[src/rtl/sram_pkg.sv]
// Shared state encoding, default timing/width constants and the wait-counter
// sizing helper for the asynchronous SRAM controller.
package sram_pkg;

  typedef enum logic [2:0] {
    ST_IDLE,
    ST_RD,
    ST_WR_SETUP,
    ST_WR_PULSE,
    ST_WR_HOLD
  } state_t;

  localparam int DEF_ADDR_W     = 20;
  localparam int DEF_DATA_W     = 8;
  localparam int DEF_RD_WAIT    = 2;
  localparam int DEF_WR_WAIT    = 2;
  localparam int DEF_BLINK_BITS = 22;

  // One counter serves both read and write waits, so it must hold the larger load.
  function automatic int cnt_width(input int rd_wait, input int wr_wait);
    int max_wait;
    int width;
    max_wait = (rd_wait > wr_wait) ? rd_wait : wr_wait;
    width    = $clog2(max_wait + 1);
    return (width < 1) ? 1 : width;
  endfunction

endpackage

[src/rtl/alive_blinker.sv]
// Free-running heartbeat counter; its MSB drives the alive LED straight from a flop.
module alive_blinker
  import sram_pkg::*;
#(
  parameter int BLINK_BITS = DEF_BLINK_BITS
) (
  input  logic i_clk,
  input  logic i_reset,
  output logic o_led
);

  logic [BLINK_BITS-1:0] count;

  always_ff @(posedge i_clk) begin
    if (i_reset) count <= '0;
    else         count <= count + 1'b1;
  end

  assign o_led = count[BLINK_BITS-1];

endmodule

[src/rtl/sram_ctrl.sv]
// Single-port asynchronous SRAM controller: one read or write at a time, with
// configurable access waits and every SRAM strobe registered.
module sram_ctrl
  import sram_pkg::*;
#(
  parameter int ADDR_W     = DEF_ADDR_W,
  parameter int DATA_W     = DEF_DATA_W,
  parameter int RD_WAIT    = DEF_RD_WAIT,
  parameter int WR_WAIT    = DEF_WR_WAIT,
  parameter int BLINK_BITS = DEF_BLINK_BITS
) (
  input  logic              i_clk,
  input  logic              i_reset,
  input  logic              i_req,
  input  logic              i_we,
  input  logic [ADDR_W-1:0] i_addr,
  input  logic [DATA_W-1:0] i_wdata,
  output logic              o_ready,
  output logic              o_rvalid,
  output logic [DATA_W-1:0] o_rdata,
  output logic              o_wack,
  output logic [ADDR_W-1:0] o_sram_addr,
  output logic [DATA_W-1:0] o_sram_dq,
  output logic              o_sram_dq_oe,
  input  logic [DATA_W-1:0] i_sram_dq,
  output logic              o_sram_ce_n,
  output logic              o_sram_oe_n,
  output logic              o_sram_we_n,
  output logic              o_led
);

  localparam int CNT_W = cnt_width(RD_WAIT, WR_WAIT);
  localparam logic [CNT_W-1:0] RD_LOAD = CNT_W'(RD_WAIT);
  localparam logic [CNT_W-1:0] WR_LOAD = CNT_W'(WR_WAIT);

  state_t           state, state_n;
  logic [CNT_W-1:0] cnt, cnt_n;
  logic             accept;
  logic             rd_done;
  logic             wr_done;

  always_comb begin
    state_n = state;
    cnt_n   = cnt;
    accept  = 1'b0;
    rd_done = 1'b0;
    wr_done = 1'b0;
    case (state)
      ST_IDLE: begin
        if (i_req) begin
          accept  = 1'b1;
          state_n = i_we ? ST_WR_SETUP : ST_RD;
          cnt_n   = RD_LOAD;
        end
      end
      ST_RD: begin
        if (cnt == '0) begin
          rd_done = 1'b1;
          state_n = ST_IDLE;
        end else begin
          cnt_n = cnt - 1'b1;
        end
      end
      ST_WR_SETUP: begin
        state_n = ST_WR_PULSE;
        cnt_n   = WR_LOAD;
      end
      ST_WR_PULSE: begin
        if (cnt == '0) state_n = ST_WR_HOLD;
        else           cnt_n   = cnt - 1'b1;
      end
      ST_WR_HOLD: begin
        wr_done = 1'b1;
        state_n = ST_IDLE;
      end
      default: state_n = ST_IDLE;
    endcase
  end

  // Strobes are decoded from the next state and registered, so pins change only on clock edges.
  always_ff @(posedge i_clk) begin
    if (i_reset) begin
      state        <= ST_IDLE;
      cnt          <= '0;
      o_sram_ce_n  <= 1'b1;
      o_sram_oe_n  <= 1'b1;
      o_sram_we_n  <= 1'b1;
      o_sram_dq_oe <= 1'b0;
      o_rvalid     <= 1'b0;
      o_wack       <= 1'b0;
      o_rdata      <= '0;
      o_sram_addr  <= '0;
      o_sram_dq    <= '0;
    end else begin
      state        <= state_n;
      cnt          <= cnt_n;
      o_sram_ce_n  <= (state_n == ST_IDLE);
      o_sram_oe_n  <= (state_n != ST_RD);
      o_sram_we_n  <= (state_n != ST_WR_PULSE);
      o_sram_dq_oe <= (state_n == ST_WR_SETUP) || (state_n == ST_WR_PULSE) ||
                      (state_n == ST_WR_HOLD);
      o_rvalid     <= rd_done;
      o_wack       <= wr_done;
      if (rd_done) o_rdata <= i_sram_dq;
      if (accept) begin
        o_sram_addr <= i_addr;
        o_sram_dq   <= i_wdata;
      end
    end
  end

  assign o_ready = (state == ST_IDLE);

  alive_blinker #(
    .BLINK_BITS(BLINK_BITS)
  ) u_blinker (
    .i_clk  (i_clk),
    .i_reset(i_reset),
    .o_led  (o_led)
  );

endmodule

[config.mk]
export PLATFORM = ihp-sg13g2
export DESIGN_NAME = sram_ctrl
export DESIGN_NICKNAME = d
export VERILOG_FILES = /design/src/rtl/sram_pkg.sv /design/src/rtl/alive_blinker.sv /design/src/rtl/sram_ctrl.sv
export SDC_FILE = /design/constraint.sdc
export NUM_CORES = 1
export LEC_CHECK = 0
export ABC_AREA = 1
export BUFFER_PORTS_ARGS = -buffer_cell sg13g2_buf_1
export CAP_MARGIN = 20
export CORE_AREA = 18 18 116 119
export DETAILED_ROUTE_END_ITERATION = 7
export DIE_AREA = 0 0 134 137
export PLACE_DENSITY = 0.86
export SLEW_MARGIN = 0
export SYNTH_ARGS = -nofsm -noshare
export SYNTH_HDL_FRONTEND = slang
export SYNTH_SLANG_ARGS = --single-unit
[constraint.sdc]
create_clock -name i_clk -period 4.5 [get_ports i_clk]
set_clock_uncertainty 0.2 [all_clocks]
set_input_delay 0.225 -clock i_clk [delete_from_list [all_inputs] [get_ports i_clk]]
set_output_delay 0.225 -clock i_clk [all_outputs]
set_load 0.005 [all_outputs]
[ihp-sg13g2_excerpts/config.mk]
# From ihp-sg13g2/config.mk (excerpt)
# A value set with ?= is a default, which the design's own settings replace.
export DONT_USE_CELLS += \
sg13g2_lgcp_1 \
sg13g2_sighold \
sg13g2_slgcp_1 \
sg13g2_dfrbp_2
export IO_PLACER_V ?= Metal2
export IO_PLACER_H ?= Metal3
export CORE_MARGIN ?= 17.5
export PLACE_DENSITY ?= 0.65
export MIN_ROUTING_LAYER    ?= Metal2
export MAX_ROUTING_LAYER    ?= Metal5
[ihp-sg13g2_excerpts/tech.lef]
# From ihp-sg13g2/lef/sg13g2_tech.lef (excerpt)
LAYER Metal2
  TYPE ROUTING ;
  DIRECTION VERTICAL ;
  PITCH 0.48 ;
  WIDTH 0.20 ;
END Metal2
LAYER Metal3
  TYPE ROUTING ;
  DIRECTION HORIZONTAL ;
  PITCH 0.42 ;
  WIDTH 0.20 ;
END Metal3
LAYER Metal4
  TYPE ROUTING ;
  DIRECTION VERTICAL ;
  PITCH 0.48 ;
  WIDTH 0.20 ;
END Metal4
LAYER Metal5
  TYPE ROUTING ;
  DIRECTION HORIZONTAL ;
  PITCH 0.42 ;
  WIDTH 0.20 ;
END Metal5
# From ihp-sg13g2/lef/sg13g2_stdcell.lef (excerpt)
SITE CoreSite
  CLASS CORE ;
  SIZE 0.48 BY 3.78 ;
END CoreSite
[ihp-sg13g2_excerpts/setRC.tcl]
# From ihp-sg13g2/setRC.tcl (excerpt)
# Resistance in kohm and capacitance in pF, per um of wire. Final timing uses extracted values instead.
set_layer_rc -layer Metal2 -resistance 2.53519E-03 -capacitance 1.69121E-04
set_layer_rc -layer Metal3 -resistance 1.54329E-03 -capacitance 1.82832E-04
set_layer_rc -layer Metal4 -resistance 6.31424E-04 -capacitance 1.66454E-04
set_layer_rc -layer Metal5 -resistance 6.84051E-04 -capacitance 8.57431E-05
set_wire_rc -signal -resistance 2.07259E-03 -capacitance 1.73072E-04
set_wire_rc -clock -resistance 2.48603E-03 -capacitance 1.44812E-04
[ihp-sg13g2_excerpts/cells.lib]
/* Excerpt of the cell library that the flow read, with its values unchanged. Cells: for some kinds
   of gate, the type with the most instances after synthesis of the first run. It also covers part
   of the worst setup path after layout of the first run. Delay tables are given for some arcs of
   that path. Other cells, attributes and tables are omitted. */
/* ihp-sg13g2/lib/sg13g2_stdcell_typ_1p20V_25C.lib */
library (sg13g2_stdcell_typ_1p20V_25C) {
  delay_model : table_lookup;
  capacitive_load_unit (1,pf);
  leakage_power_unit : "1pW";
  time_unit : "1ns";
  voltage_unit : "1V";
  nom_temperature : 25;
  nom_voltage : 1.2;
  operating_conditions (sg13g2_stdcell_typ_1p20V_25C) {
    process : 1;
    temperature : 25;
    voltage : 1.2;
  }
  lu_table_template (TIMING_DELAY_7x7ds1) {
    variable_1 : input_net_transition;
    variable_2 : total_output_net_capacitance;
  }
  cell (sg13g2_a21oi_1) {
    area : 9.072;
    cell_leakage_power : 114.477;
    pin (Y) {
      direction : "output";
      function : "!((A1*A2)+B1)";
      max_capacitance : 0.3;
    }
    pin (A1) {
      direction : "input";
      capacitance : 0.00301392;
    }
    pin (A2) {
      direction : "input";
      capacitance : 0.00304949;
    }
    pin (B1) {
      direction : "input";
      capacitance : 0.00287829;
    }
  }
  cell (sg13g2_dfrbpq_1) {
    area : 48.9888;
    cell_leakage_power : 510.516;
    pin (Q) {
      direction : "output";
      function : "IQ";
      max_capacitance : 0.3;
      timing () {
        related_pin : "CLK";
        timing_sense : non_unate;
        timing_type : rising_edge;
        cell_rise (TIMING_DELAY_7x7ds1) {
          index_1 ("0.0186, 0.0966, 0.174, 0.3294, 0.6408, 1.263, 2.5074");
          index_2 ("0.001, 0.0234, 0.039, 0.0648, 0.108, 0.18, 0.3");
          values ( \
            "0.156312, 0.221556, 0.264872, 0.336742, 0.456284, 0.655461, 0.98727", \
            "0.193883, 0.259702, 0.303134, 0.374646, 0.494267, 0.693571, 1.02603", \
            "0.219552, 0.28525, 0.328671, 0.400172, 0.519756, 0.718981, 1.05283", \
            "0.258003, 0.323679, 0.367198, 0.438686, 0.558207, 0.75734, 1.0894", \
            "0.313349, 0.378983, 0.422406, 0.494019, 0.613563, 0.812697, 1.14462", \
            "0.389671, 0.455303, 0.498808, 0.570266, 0.689911, 0.889149, 1.22102", \
            "0.492522, 0.55849, 0.601935, 0.673454, 0.793027, 0.992345, 1.32417" \
          );
        }
      }
    }
    pin (CLK) {
      direction : "input";
      capacitance : 0.00276968;
    }
    pin (D) {
      direction : "input";
      capacitance : 0.00141962;
    }
    pin (RESET_B) {
      direction : "input";
      capacitance : 0.00508666;
    }
    ff (IQ,IQN) {
      clear : "RESET_B'";
      clocked_on : "CLK";
      next_state : "D";
    }
  }
  cell (sg13g2_inv_1) {
    area : 5.4432;
    cell_leakage_power : 63.0032;
    pin (Y) {
      direction : "output";
      function : "!(A)";
      max_capacitance : 0.3;
    }
    pin (A) {
      direction : "input";
      capacitance : 0.00286745;
    }
  }
  cell (sg13g2_nand2b_2) {
    area : 14.5152;
    pin (Y) {
      direction : "output";
      function : "!(!A_N*B)";
      max_capacitance : 0.6;
      timing () {
        related_pin : "B";
        timing_sense : negative_unate;
        timing_type : combinational;
        cell_rise (TIMING_DELAY_7x7ds1) {
          index_1 ("0.0186, 0.0966, 0.174, 0.3294, 0.6408, 1.263, 2.5074");
          index_2 ("0.001, 0.0468, 0.078, 0.1296, 0.216, 0.36, 0.6");
          values ( \
            "0.0202435, 0.0865096, 0.129812, 0.201265, 0.320846, 0.520404, 0.852267", \
            "0.0386663, 0.129232, 0.174052, 0.245891, 0.36561, 0.564777, 0.897035", \
            "0.0476274, 0.162803, 0.213004, 0.287592, 0.407751, 0.60722, 0.939566", \
            "0.0583071, 0.215122, 0.278341, 0.36516, 0.493253, 0.695358, 1.02753", \
            "0.0696699, 0.29076, 0.37596, 0.489502, 0.644076, 0.865425, 1.2064", \
            "0.0788589, 0.387043, 0.50979, 0.664964, 0.869806, 1.14435, 1.532", \
            "0.0788599, 0.503476, 0.67855, 0.903463, 1.19085, 1.56368, 2.05773" \
          );
        }
      }
    }
    pin (A_N) {
      direction : "input";
      capacitance : 0.00219968;
    }
    pin (B) {
      direction : "input";
      capacitance : 0.00561566;
    }
  }
  cell (sg13g2_nor2_1) {
    area : 7.2576;
    cell_leakage_power : 82.9235;
    pin (Y) {
      direction : "output";
      function : "!(A+B)";
      max_capacitance : 0.3;
    }
    pin (A) {
      direction : "input";
      capacitance : 0.00304068;
    }
    pin (B) {
      direction : "input";
      capacitance : 0.00291906;
    }
  }
  cell (sg13g2_nor3_2) {
    area : 16.3296;
    pin (Y) {
      direction : "output";
      function : "!(A+B+C)";
      max_capacitance : 0.6;
      timing () {
        related_pin : "C";
        timing_sense : negative_unate;
        timing_type : combinational;
        cell_rise (TIMING_DELAY_7x7ds1) {
          index_1 ("0.0186, 0.0966, 0.174, 0.3294, 0.6408, 1.263, 2.5074");
          index_2 ("0.001, 0.0468, 0.078, 0.1296, 0.216, 0.36, 0.6");
          values ( \
            "0.0462979, 0.253526, 0.390759, 0.617562, 0.997037, 1.62928, 2.68308", \
            "0.0695274, 0.282839, 0.420789, 0.648393, 1.02916, 1.66096, 2.71514", \
            "0.0837911, 0.313448, 0.451341, 0.678827, 1.05892, 1.69223, 2.74592", \
            "0.103388, 0.372808, 0.514885, 0.74282, 1.1224, 1.75539, 2.80949", \
            "0.131708, 0.469908, 0.631673, 0.872589, 1.25616, 1.88833, 2.94145", \
            "0.171893, 0.606864, 0.806901, 1.08925, 1.50625, 2.1514, 3.20189", \
            "0.229713, 0.794729, 1.05377, 1.40776, 1.91268, 2.63493, 3.73142" \
          );
        }
      }
    }
    pin (A) {
      direction : "input";
      capacitance : 0.00575969;
    }
    pin (B) {
      direction : "input";
      capacitance : 0.0057518;
    }
    pin (C) {
      direction : "input";
      capacitance : 0.00557185;
    }
  }
  cell (sg13g2_o21ai_1) {
    area : 9.072;
    cell_leakage_power : 126.64;
    pin (Y) {
      direction : "output";
      function : "!((A1+A2)*B1)";
      max_capacitance : 0.3;
    }
    pin (A1) {
      direction : "input";
      capacitance : 0.00337155;
    }
    pin (A2) {
      direction : "input";
      capacitance : 0.0033406;
    }
    pin (B1) {
      direction : "input";
      capacitance : 0.00320963;
    }
  }
}
== Use of the excerpt's cells after synthesis of the first run ==
Instances and area
  dfrbpq_1: number 69, area 3380.2 um^2
  inv_1: number 62, area 337.5 um^2
  o21ai_1: number 42, area 381.0 um^2
  a21oi_1: number 41, area 372.0 um^2
  nor2_1: number 30, area 217.7 um^2
  nor3_2: number 4, area 65.3 um^2
  nand2b_2: number 1, area 14.5 um^2
  types not in the excerpt (9): number 66, area 555.2 um^2
  all cells: number 315, area 5323.4 um^2

== Cell delays on the worst setup path of the routed design of the first run ==
Loads are pin plus wire capacitance. Wire resistance can move a delay away from a plain table lookup.
Launch
  kind: flip-flop to flip-flop
  clock arrival at the launching flip-flop: 0.3258 ns
Arc by arc
  dfrbpq_1: timing arc CLK->Q, edge in and out rise->rise, input wire delay 0.0000 ns, slew at the input 0.0322 ns, fanout 4, load capacitance 0.0149 pF, cell delay 0.2034 ns
  nand3_1: timing arc B->Y, edge in and out rise->fall, input wire delay 0.0001 ns, slew at the input 0.0688 ns, fanout 3, load capacitance 0.0152 pF, cell delay 0.1589 ns
  nor3_2: timing arc C->Y, edge in and out fall->rise, input wire delay 0.0001 ns, slew at the input 0.1459 ns, fanout 4, load capacitance 0.0153 pF, cell delay 0.1486 ns
  nand4_1: timing arc A->Y, edge in and out rise->fall, input wire delay 0.0001 ns, slew at the input 0.1409 ns, fanout 3, load capacitance 0.0174 pF, cell delay 0.2360 ns
  nor3_2: timing arc C->Y, edge in and out fall->rise, input wire delay 0.0003 ns, slew at the input 0.2268 ns, fanout 4, load capacitance 0.0198 pF, cell delay 0.1904 ns
  nand4_1: timing arc A->Y, edge in and out rise->fall, input wire delay 0.0002 ns, slew at the input 0.1773 ns, fanout 3, load capacitance 0.0154 pF, cell delay 0.2322 ns
  nor3_2: timing arc C->Y, edge in and out fall->rise, input wire delay 0.0002 ns, slew at the input 0.2124 ns, fanout 5, load capacitance 0.0250 pF, cell delay 0.2141 ns
  nand3_1: timing arc A->Y, edge in and out rise->fall, input wire delay 0.0005 ns, slew at the input 0.2056 ns, fanout 2, load capacitance 0.0104 pF, cell delay 0.1635 ns
  nand2b_2: timing arc B->Y, edge in and out fall->rise, input wire delay 0.0001 ns, slew at the input 0.1324 ns, fanout 1, load capacitance 0.0080 pF, cell delay 0.0583 ns
  nor2b_2: timing arc B_N->Y, edge in and out rise->rise, input wire delay 0.0001 ns, slew at the input 0.0459 ns, fanout 1, load capacitance 0.0032 pF, cell delay 0.0984 ns
End of the path
  arrival: 2.0312 ns
  required time: 4.5067 ns
  slack: 2.4755 ns

==> flow_metrics.py, run 1 <==
metrics = {
    "synthesis": {
        "ys_warn_count": 1,
        "ys_types": 16,
        "synth-seq-cells": 69,
        "ys_seq_area_share_pct": 63.5,
        "synth_area_mm2": 0.00532,
        "postSynthAreaPerCell_um2": 16.9,
        "synthCells": 315,
    },
    "worst_setup_path": {
        "crit_path_start_kind": "flip-flop",
        "crit_path_end_kind": "flip-flop",
        "cpLargestDelayFamily": "simple AND/OR/NAND/NOR gates",
        "cp_common_cell": "nor3_2",
        "reg2reg_depth": 9,
        "worstPathArrival_ns": 2.03,
        "cp.depth": 9,
        "cp.buffers_inverters": 0,
        "cp.required_ns": 4.51,
        "cp_max_fo": 5,
        "crit_chain": "nand3_1 > nor3_2 > nand4_1 > nor3_2 > nand4_1 > nor3_2 > nand3_1 > nand2b_2 > nor2b_2",
        "cpMaxStageDelayCell": "nand4_1",
        "cpPeakStageDelay_ns": 0.24,
        "crit_type": "flip-flop to flip-flop",
    },
    "power_and_ir_drop": {
        "peakVddDrop_v": 0.00300,
        "power_mw": 1.49,
        "leakagePower_nw": 186,
        "powerDensity_mw_per_mm2": 197,
    },
    "timing": {
        "tns_ns": 0,
        "worst_pin_slew_ns": 0.228,
        "fmax_mhz": 494,
        "timing.final.crit_share_pct": 45.0,
        "slew_violations": 0,
        "setup_viol": 0,
        "hold_slack_ns": 0.00551,
        "min_period_ns": 2.02,
        "relSlewSlack_pct": 90.9,
        "rsz0062_at_grt": "false",
        "hold_violations": 0,
        "drv_fanout": 1,
        "worst_slack_ns": 2.48,
    },
    "floorplanning": {
        "rows": 26,
        "tap_cells": 0,
        "die_w_um": 134,
        "io_pins": 84,
        "die_area_mm2": 0.0184,
        "coreArea_mm2": 0.00958,
        "fp.dieH_um": 137,
        "initial_core_util_pct": 55.6,
    },
    "cts": {
        "cts_resized": 0,
        "clockBufferDepth": 2,
        "clock_latency_ns": 0.33,
        "clock_sinks": 69,
        "cts-hold-fix-buffers": 39,
        "cts-root-buf": "buf_4",
        "cts_tree": "done",
        "postCtsSetupBuffers": 0,
        "cts_max_level": 4,
        "path_clk_slew_ns": 0.03,
        "cts_buffers": 17,
    },
    "detailed_routing": {
        "drc": 0,
        "ant_nets": 0,
        "vias": 2762,
        "drt_iter0_drc": 160,
        "dr.pass1.iters": 4,
        "routed_wl_mm": 11.1,
        "avgViaCountPerCell": 5.12,
        "wire_per_inst_um": 20.5,
    },
    "final_layout": {
        "synthToLayoutAreaGrowth_pct": 41.9,
        "drive_gt1_share_pct": 4.64,
        "fin_util_pct": 78.9,
        "fin_nets": 570,
        "final_area_mm2": 0.00755,
        "stdcell_count": 539,
        "diodes": 0,
    },
    "place": {
        "dp_slack_ns": 2.53,
        "io_buffer_count": 83,
        "dpl_cell_area_mm2": 0.00646,
        "routabilityCongestion": 0.538,
        "dp.cells": 472,
        "dpl.hpwl_mm": 7.58,
    },
    "global_routing": {
        "grt_overflow": 0,
        "grt_usage_pct": 8.57,
        "grt_max_degree": 17,
        "grt_pass1_vias": 2678,
        "antenna_found_initial": 0,
        "grt_pass1_wl_mm": 17.3,
    },
    "status": {
        "violations": "fanout limit",
        "status": "finished with violations",
    },
    "min_path": {
        "whs_path_depth": 3,
        "hp-class": "input port to flip-flop",
    },
    "flow_run": {
        "maxCapViolCount": 0,
    },
}
-- logic make-up after synthesis --
kind of cell / synth area share, %
buffers and inverters: 8.25
AO/OA/AOI/OAI: 14.1
flip-flops: 63.5
AND/OR/NAND/NOR: 14.0
other: 0.136
-- where the power goes --
group | internal (mW) | switching, mW
Clock | 0.275 | 0.167
Sequential | 0.891 | 0.0158
Combinational | 0.0595 | 0.0790
-- worst register-to-register path, stage delays in order (launching register included) --
cell and delay [ns]:
dfrbpq_1 0.20, nand3_1 0.16, nor3_2 0.15, nand4_1 0.24, nor3_2 0.19, nand4_1 0.23
nor3_2 0.21, nand3_1 0.16, nand2b_2 0.06, nor2b_2 0.10
-- routing by layer --
layer	vias up	track usage, %	wire (um)
Metal1	1440	-	-
Metal2	1235	23.4	6310
Metal3	87	11.8	4210
Metal5	-	0	0
Metal4	0	0.399	533
-- flip-flops by register name (all words and copies together) (netlist names) --
signal and cells:
cnt 2, o_rdata 8, o_rvalid 1, o_sram_addr 20, o_sram_ce_n 1, o_sram_dq 8
o_sram_dq_oe 1, o_sram_oe_n 1, o_sram_we_n 1, o_wack 1, state 3, u_blinker.count 22
-- cell type report --
cell class | instances | area (um2)
sequential | 69 | 3380
tie | 69 | 501
timing repair buffer | 142 | 1380
fill | 346 | 2020
clock buffer | 17 | 392
clock inverter | 11 | 59.9
multi-input combinational | 169 | 1500
inverter | 62 | 337
-- synthesized netlist by cell type --
master | instances | area [um2]
a21oi_1 | 41 | 372
buf_1 | 14 | 102
dfrbpq_1 | 69 | 3380
inv_1 | 62 | 337
nand2_1 | 20 | 145
nand2_2 | 1 | 10.9
nand2b_2 | 1 | 14.5
nand3_1 | 3 | 27.2
nand3b_1 | 1 | 12.7
nand4_1 | 4 | 43.5
nor2_1 | 30 | 218
nor2b_2 | 2 | 25.4
nor3_1 | 20 | 181
nor3_2 | 4 | 65.3
o21ai_1 | 42 | 381
tiehi | 1 | 7.26
-- cell usage in the layout, fill, tap and decap left out, drive strengths merged --
cell type | Yosys | final
tiehi | 1 | 69
nand2b | 1 | 1
nand3 | 3 | 3
dlygate4sd3 | 0 | 39
inv | 62 | 73
a21oi | 41 | 41
nand4 | 4 | 4
nor2 | 30 | 30
o21ai | 42 | 42
buf | 14 | 120
nand2 | 21 | 21
dfrbpq | 69 | 69
nor3 | 24 | 24
nor2b | 2 | 2
nand3b | 1 | 1
-- path summary, 6_finish.rpt --
kind / startpoint / to / slack [ns]
hold / removal: i_req / o_sram_dq_oe / 0.006
hold reg to reg: o_sram_addr[19] / o_sram_addr[19] / 0.09
setup reg to reg: u_blinker.count[0] / u_blinker.count[21] / 2.48
setup / recovery: u_blinker.count[0] / u_blinker.count[21] / 2.48
No activity file was read; power rests on OpenSTA's default activity.
==> run 2, diff against run 1 <==
- CORE_AREA: 18 18 116 119 -> 18 18 126 129
- DIE_AREA: 0 0 134 137 -> 0 0 144 147
- PLACE_DENSITY: 0.86 -> 0.75
- clock period: 4.5 -> 1.85 ns (I/O delays scaled with it)
==> run 2 against run 1 <==
  * The flow still finishes with violations (fanout limit)
  * Sequential cell count is the same
  * Fmax grew 16%
  * Final cell count grew 2.6%
  * Die area grew 15%
  * Critical endpoint unchanged
==> flow_metrics.py, run 2 (synthesized netlist as in run 1, its figures left out) <==
metrics = {
    "detailed_routing": {
        "wl_metal2_mm": 6.13,
        "avgViaCountPerCell": 4.83,
        "dr_wl_metal4_um": 290,
        "vias": 2671,
        "ant_nets": 0,
        "routed-wl-metal3_mm": 4.04,
        "routed_wl_mm": 10.5,
        "drc": 0,
        "wire_per_inst_um": 18.9,
        "drt_iter0_drc": 128,
        "dr.pass1.iters": 4,
    },
    "cts": {
        "clockBufferDepth": 2,
        "path_clk_slew_ns": 0.03,
        "cts-root-buf": "buf_4",
        "cts_buffers": 17,
        "clock_sinks": 69,
        "cts_tree": "done",
        "clock_latency_ns": 0.33,
        "cts_max_level": 4,
    },
    "final_layout": {
        "synthToLayoutAreaGrowth_pct": 44.9,
        "stdcell_count": 553,
        "fin_util_pct": 65.4,
        "final_common_cell": "buf_1",
        "regMostFlops": "u_blinker.count",
        "fillers": 582,
        "largest_reg_flops": 22,
        "fin_nets": 584,
        "final_cell_mix": "buf_1 (112), inv_1 (72), tiehi (69)",
        "drive_gt1_share_pct": 5.97,
        "diodes": 0,
        "top_regs": "u_blinker.count: 22 flops, o_sram_addr: 20 flops",
        "final_area_mm2": 0.00771,
    },
    "timing": {
        "slew_violations": 0,
        "setup_viol": 0,
        "tns_ns": 0,
        "timing.final.crit_share_pct": 94.7,
        "worst_pin_slew_ns": 0.200,
        "fmax_mhz": 571,
        "min_period_ns": 1.75,
        "rsz0062_at_grt": "true",
        "worst_slack_ns": 0.0974,
        "relSlewSlack_pct": 92.0,
        "drv_fanout": 1,
        "hold_slack_ns": 0.0702,
        "hold_violations": 0,
    },
    "place": {
        "dp_slack_ns": 0.145,
        "dpl_cell_area_mm2": 0.00649,
        "routabilityCongestion": 0.545,
        "dp.cells": 476,
        "io_buffer_count": 83,
        "dpl.hpwl_mm": 7.31,
    },
    "min_path": {
        "whs_endpoint": "u_blinker.count[0]",
        "whs_path_depth": 1,
        "worstHoldStart": "u_blinker.count[0]",
        "hp-class": "flip-flop to flip-flop",
    },
    "flow_run": {
        "maxCapViolCount": 0,
    },
    "power_and_ir_drop": {
        "powerDensity_mw_per_mm2": 470,
        "peakVddDrop_v": 0.00756,
        "power_mw": 3.62,
        "leakagePower_nw": 304,
    },
    "floorplanning": {
        "io_pins": 84,
        "rows": 29,
        "die_area_mm2": 0.0212,
        "coreArea_mm2": 0.0118,
        "initial_core_util_pct": 45.2,
        "fp.dieH_um": 147,
        "tap_cells": 0,
        "die_w_um": 144,
    },
    "worst_setup_path": {
        "crit_chain": "nand3_1 > nor3_2 > nand4_1 > nor3_2 > nand4_1 > nor3_2 > nand3_1 > nand2b_2 > nor2b_2",
        "crit_path_end_kind": "flip-flop",
        "cp_max_fo": 4,
        "reg2reg_depth": 9,
        "cp.depth": 9,
        "reg2reg_to": "u_blinker.count[21]",
        "rrSetupSlack_ns": 0.1,
        "crit_path_start_kind": "flip-flop",
        "cp.buffers_inverters": 0,
        "cp.required_ns": 1.86,
        "cp_common_cell": "nor3_2",
        "crit_type": "flip-flop to flip-flop",
        "worstPathArrival_ns": 1.76,
        "cpLargestDelayFamily": "simple AND/OR/NAND/NOR gates",
        "cpPeakStageDelay_ns": 0.19,
        "timing.rr.start": "u_blinker.count[2]",
        "cpMaxStageDelayCell": "dfrbpq_2",
    },
    "global_routing": {
        "grt_pass1_wl_mm": 16.8,
        "grt_overflow": 0,
        "grt_usage_pct": 7.10,
        "antenna_found_initial": 0,
        "grt_pass1_vias": 2673,
        "grt_max_degree": 17,
    },
    "status": {
        "violations": "fanout limit",
        "status": "finished with violations",
    },
}
-- run 2: cell count changes in the layout (fill, tap and decap cells not counted), sizes merged --
cell	before	now
buf	120	130
dlygate4sd3	39	43
-- run 2: worst max-delay path by stage --
| stage | endpoint | slack (ns) | from |
|---|---|---|---|
| 2_1_floorplan | u_blinker.count[21] | 0.17 | u_blinker.count[0] |
| 3_3_place_gp | u_blinker.count[21] | 0.21 | u_blinker.count[0] |
| 3_5_place_dp | u_blinker.count[21] | 0.15 | u_blinker.count[0] |
| 4_1_cts | o_sram_addr[12] | 0.09 | state[2] |
| 5_1_grt | u_blinker.count[21] | -0.06 | u_blinker.count[0] |
| 6_report | u_blinker.count[21] | 0.1 | u_blinker.count[2] |
-- run 2: area by class of cell --
| cell class | count | area (um2) | area share, % |
|---|---|---|---|
| Sequential cell | 69 | 3390 | 43.9 |
| Timing Repair Buffer | 156 | 1520 | 19.8 |
| Multi-Input combinational cell | 169 | 1510 | 19.6 |
| Tie cell | 69 | 501 | 6.49 |
| Clock buffer | 17 | 392 | 5.08 |
| Inverter | 62 | 339 | 4.40 |
| Clock inverter | 11 | 59.9 | 0.776 |
-- run 2: what timing repair did --
item,CTS,global route
hold buffers,43,0
setup endpoints to repair,0,8
hold endpoints to repair,57,0
gates resized for setup,0,8
setup buffers,0,6
-- run 2: metal layers --
metal / up-vias / track usage (%) / share of wire, %
Metal4: 0 / 0.0888 / 2.8
Metal5: - / 0 / 0
Metal3: 56 / 9.93 / 39
Metal2: 1148 / 19.8 / 59
Metal1: 1467 / - / -
-- run 2: report_power, final --
group / internal (mW) / switching (mW)
Combinational: 0.155 / 0.187
Clock: 0.668 / 0.407
Sequential: 2.17 / 0.0369
Total: 2.99 / 0.631
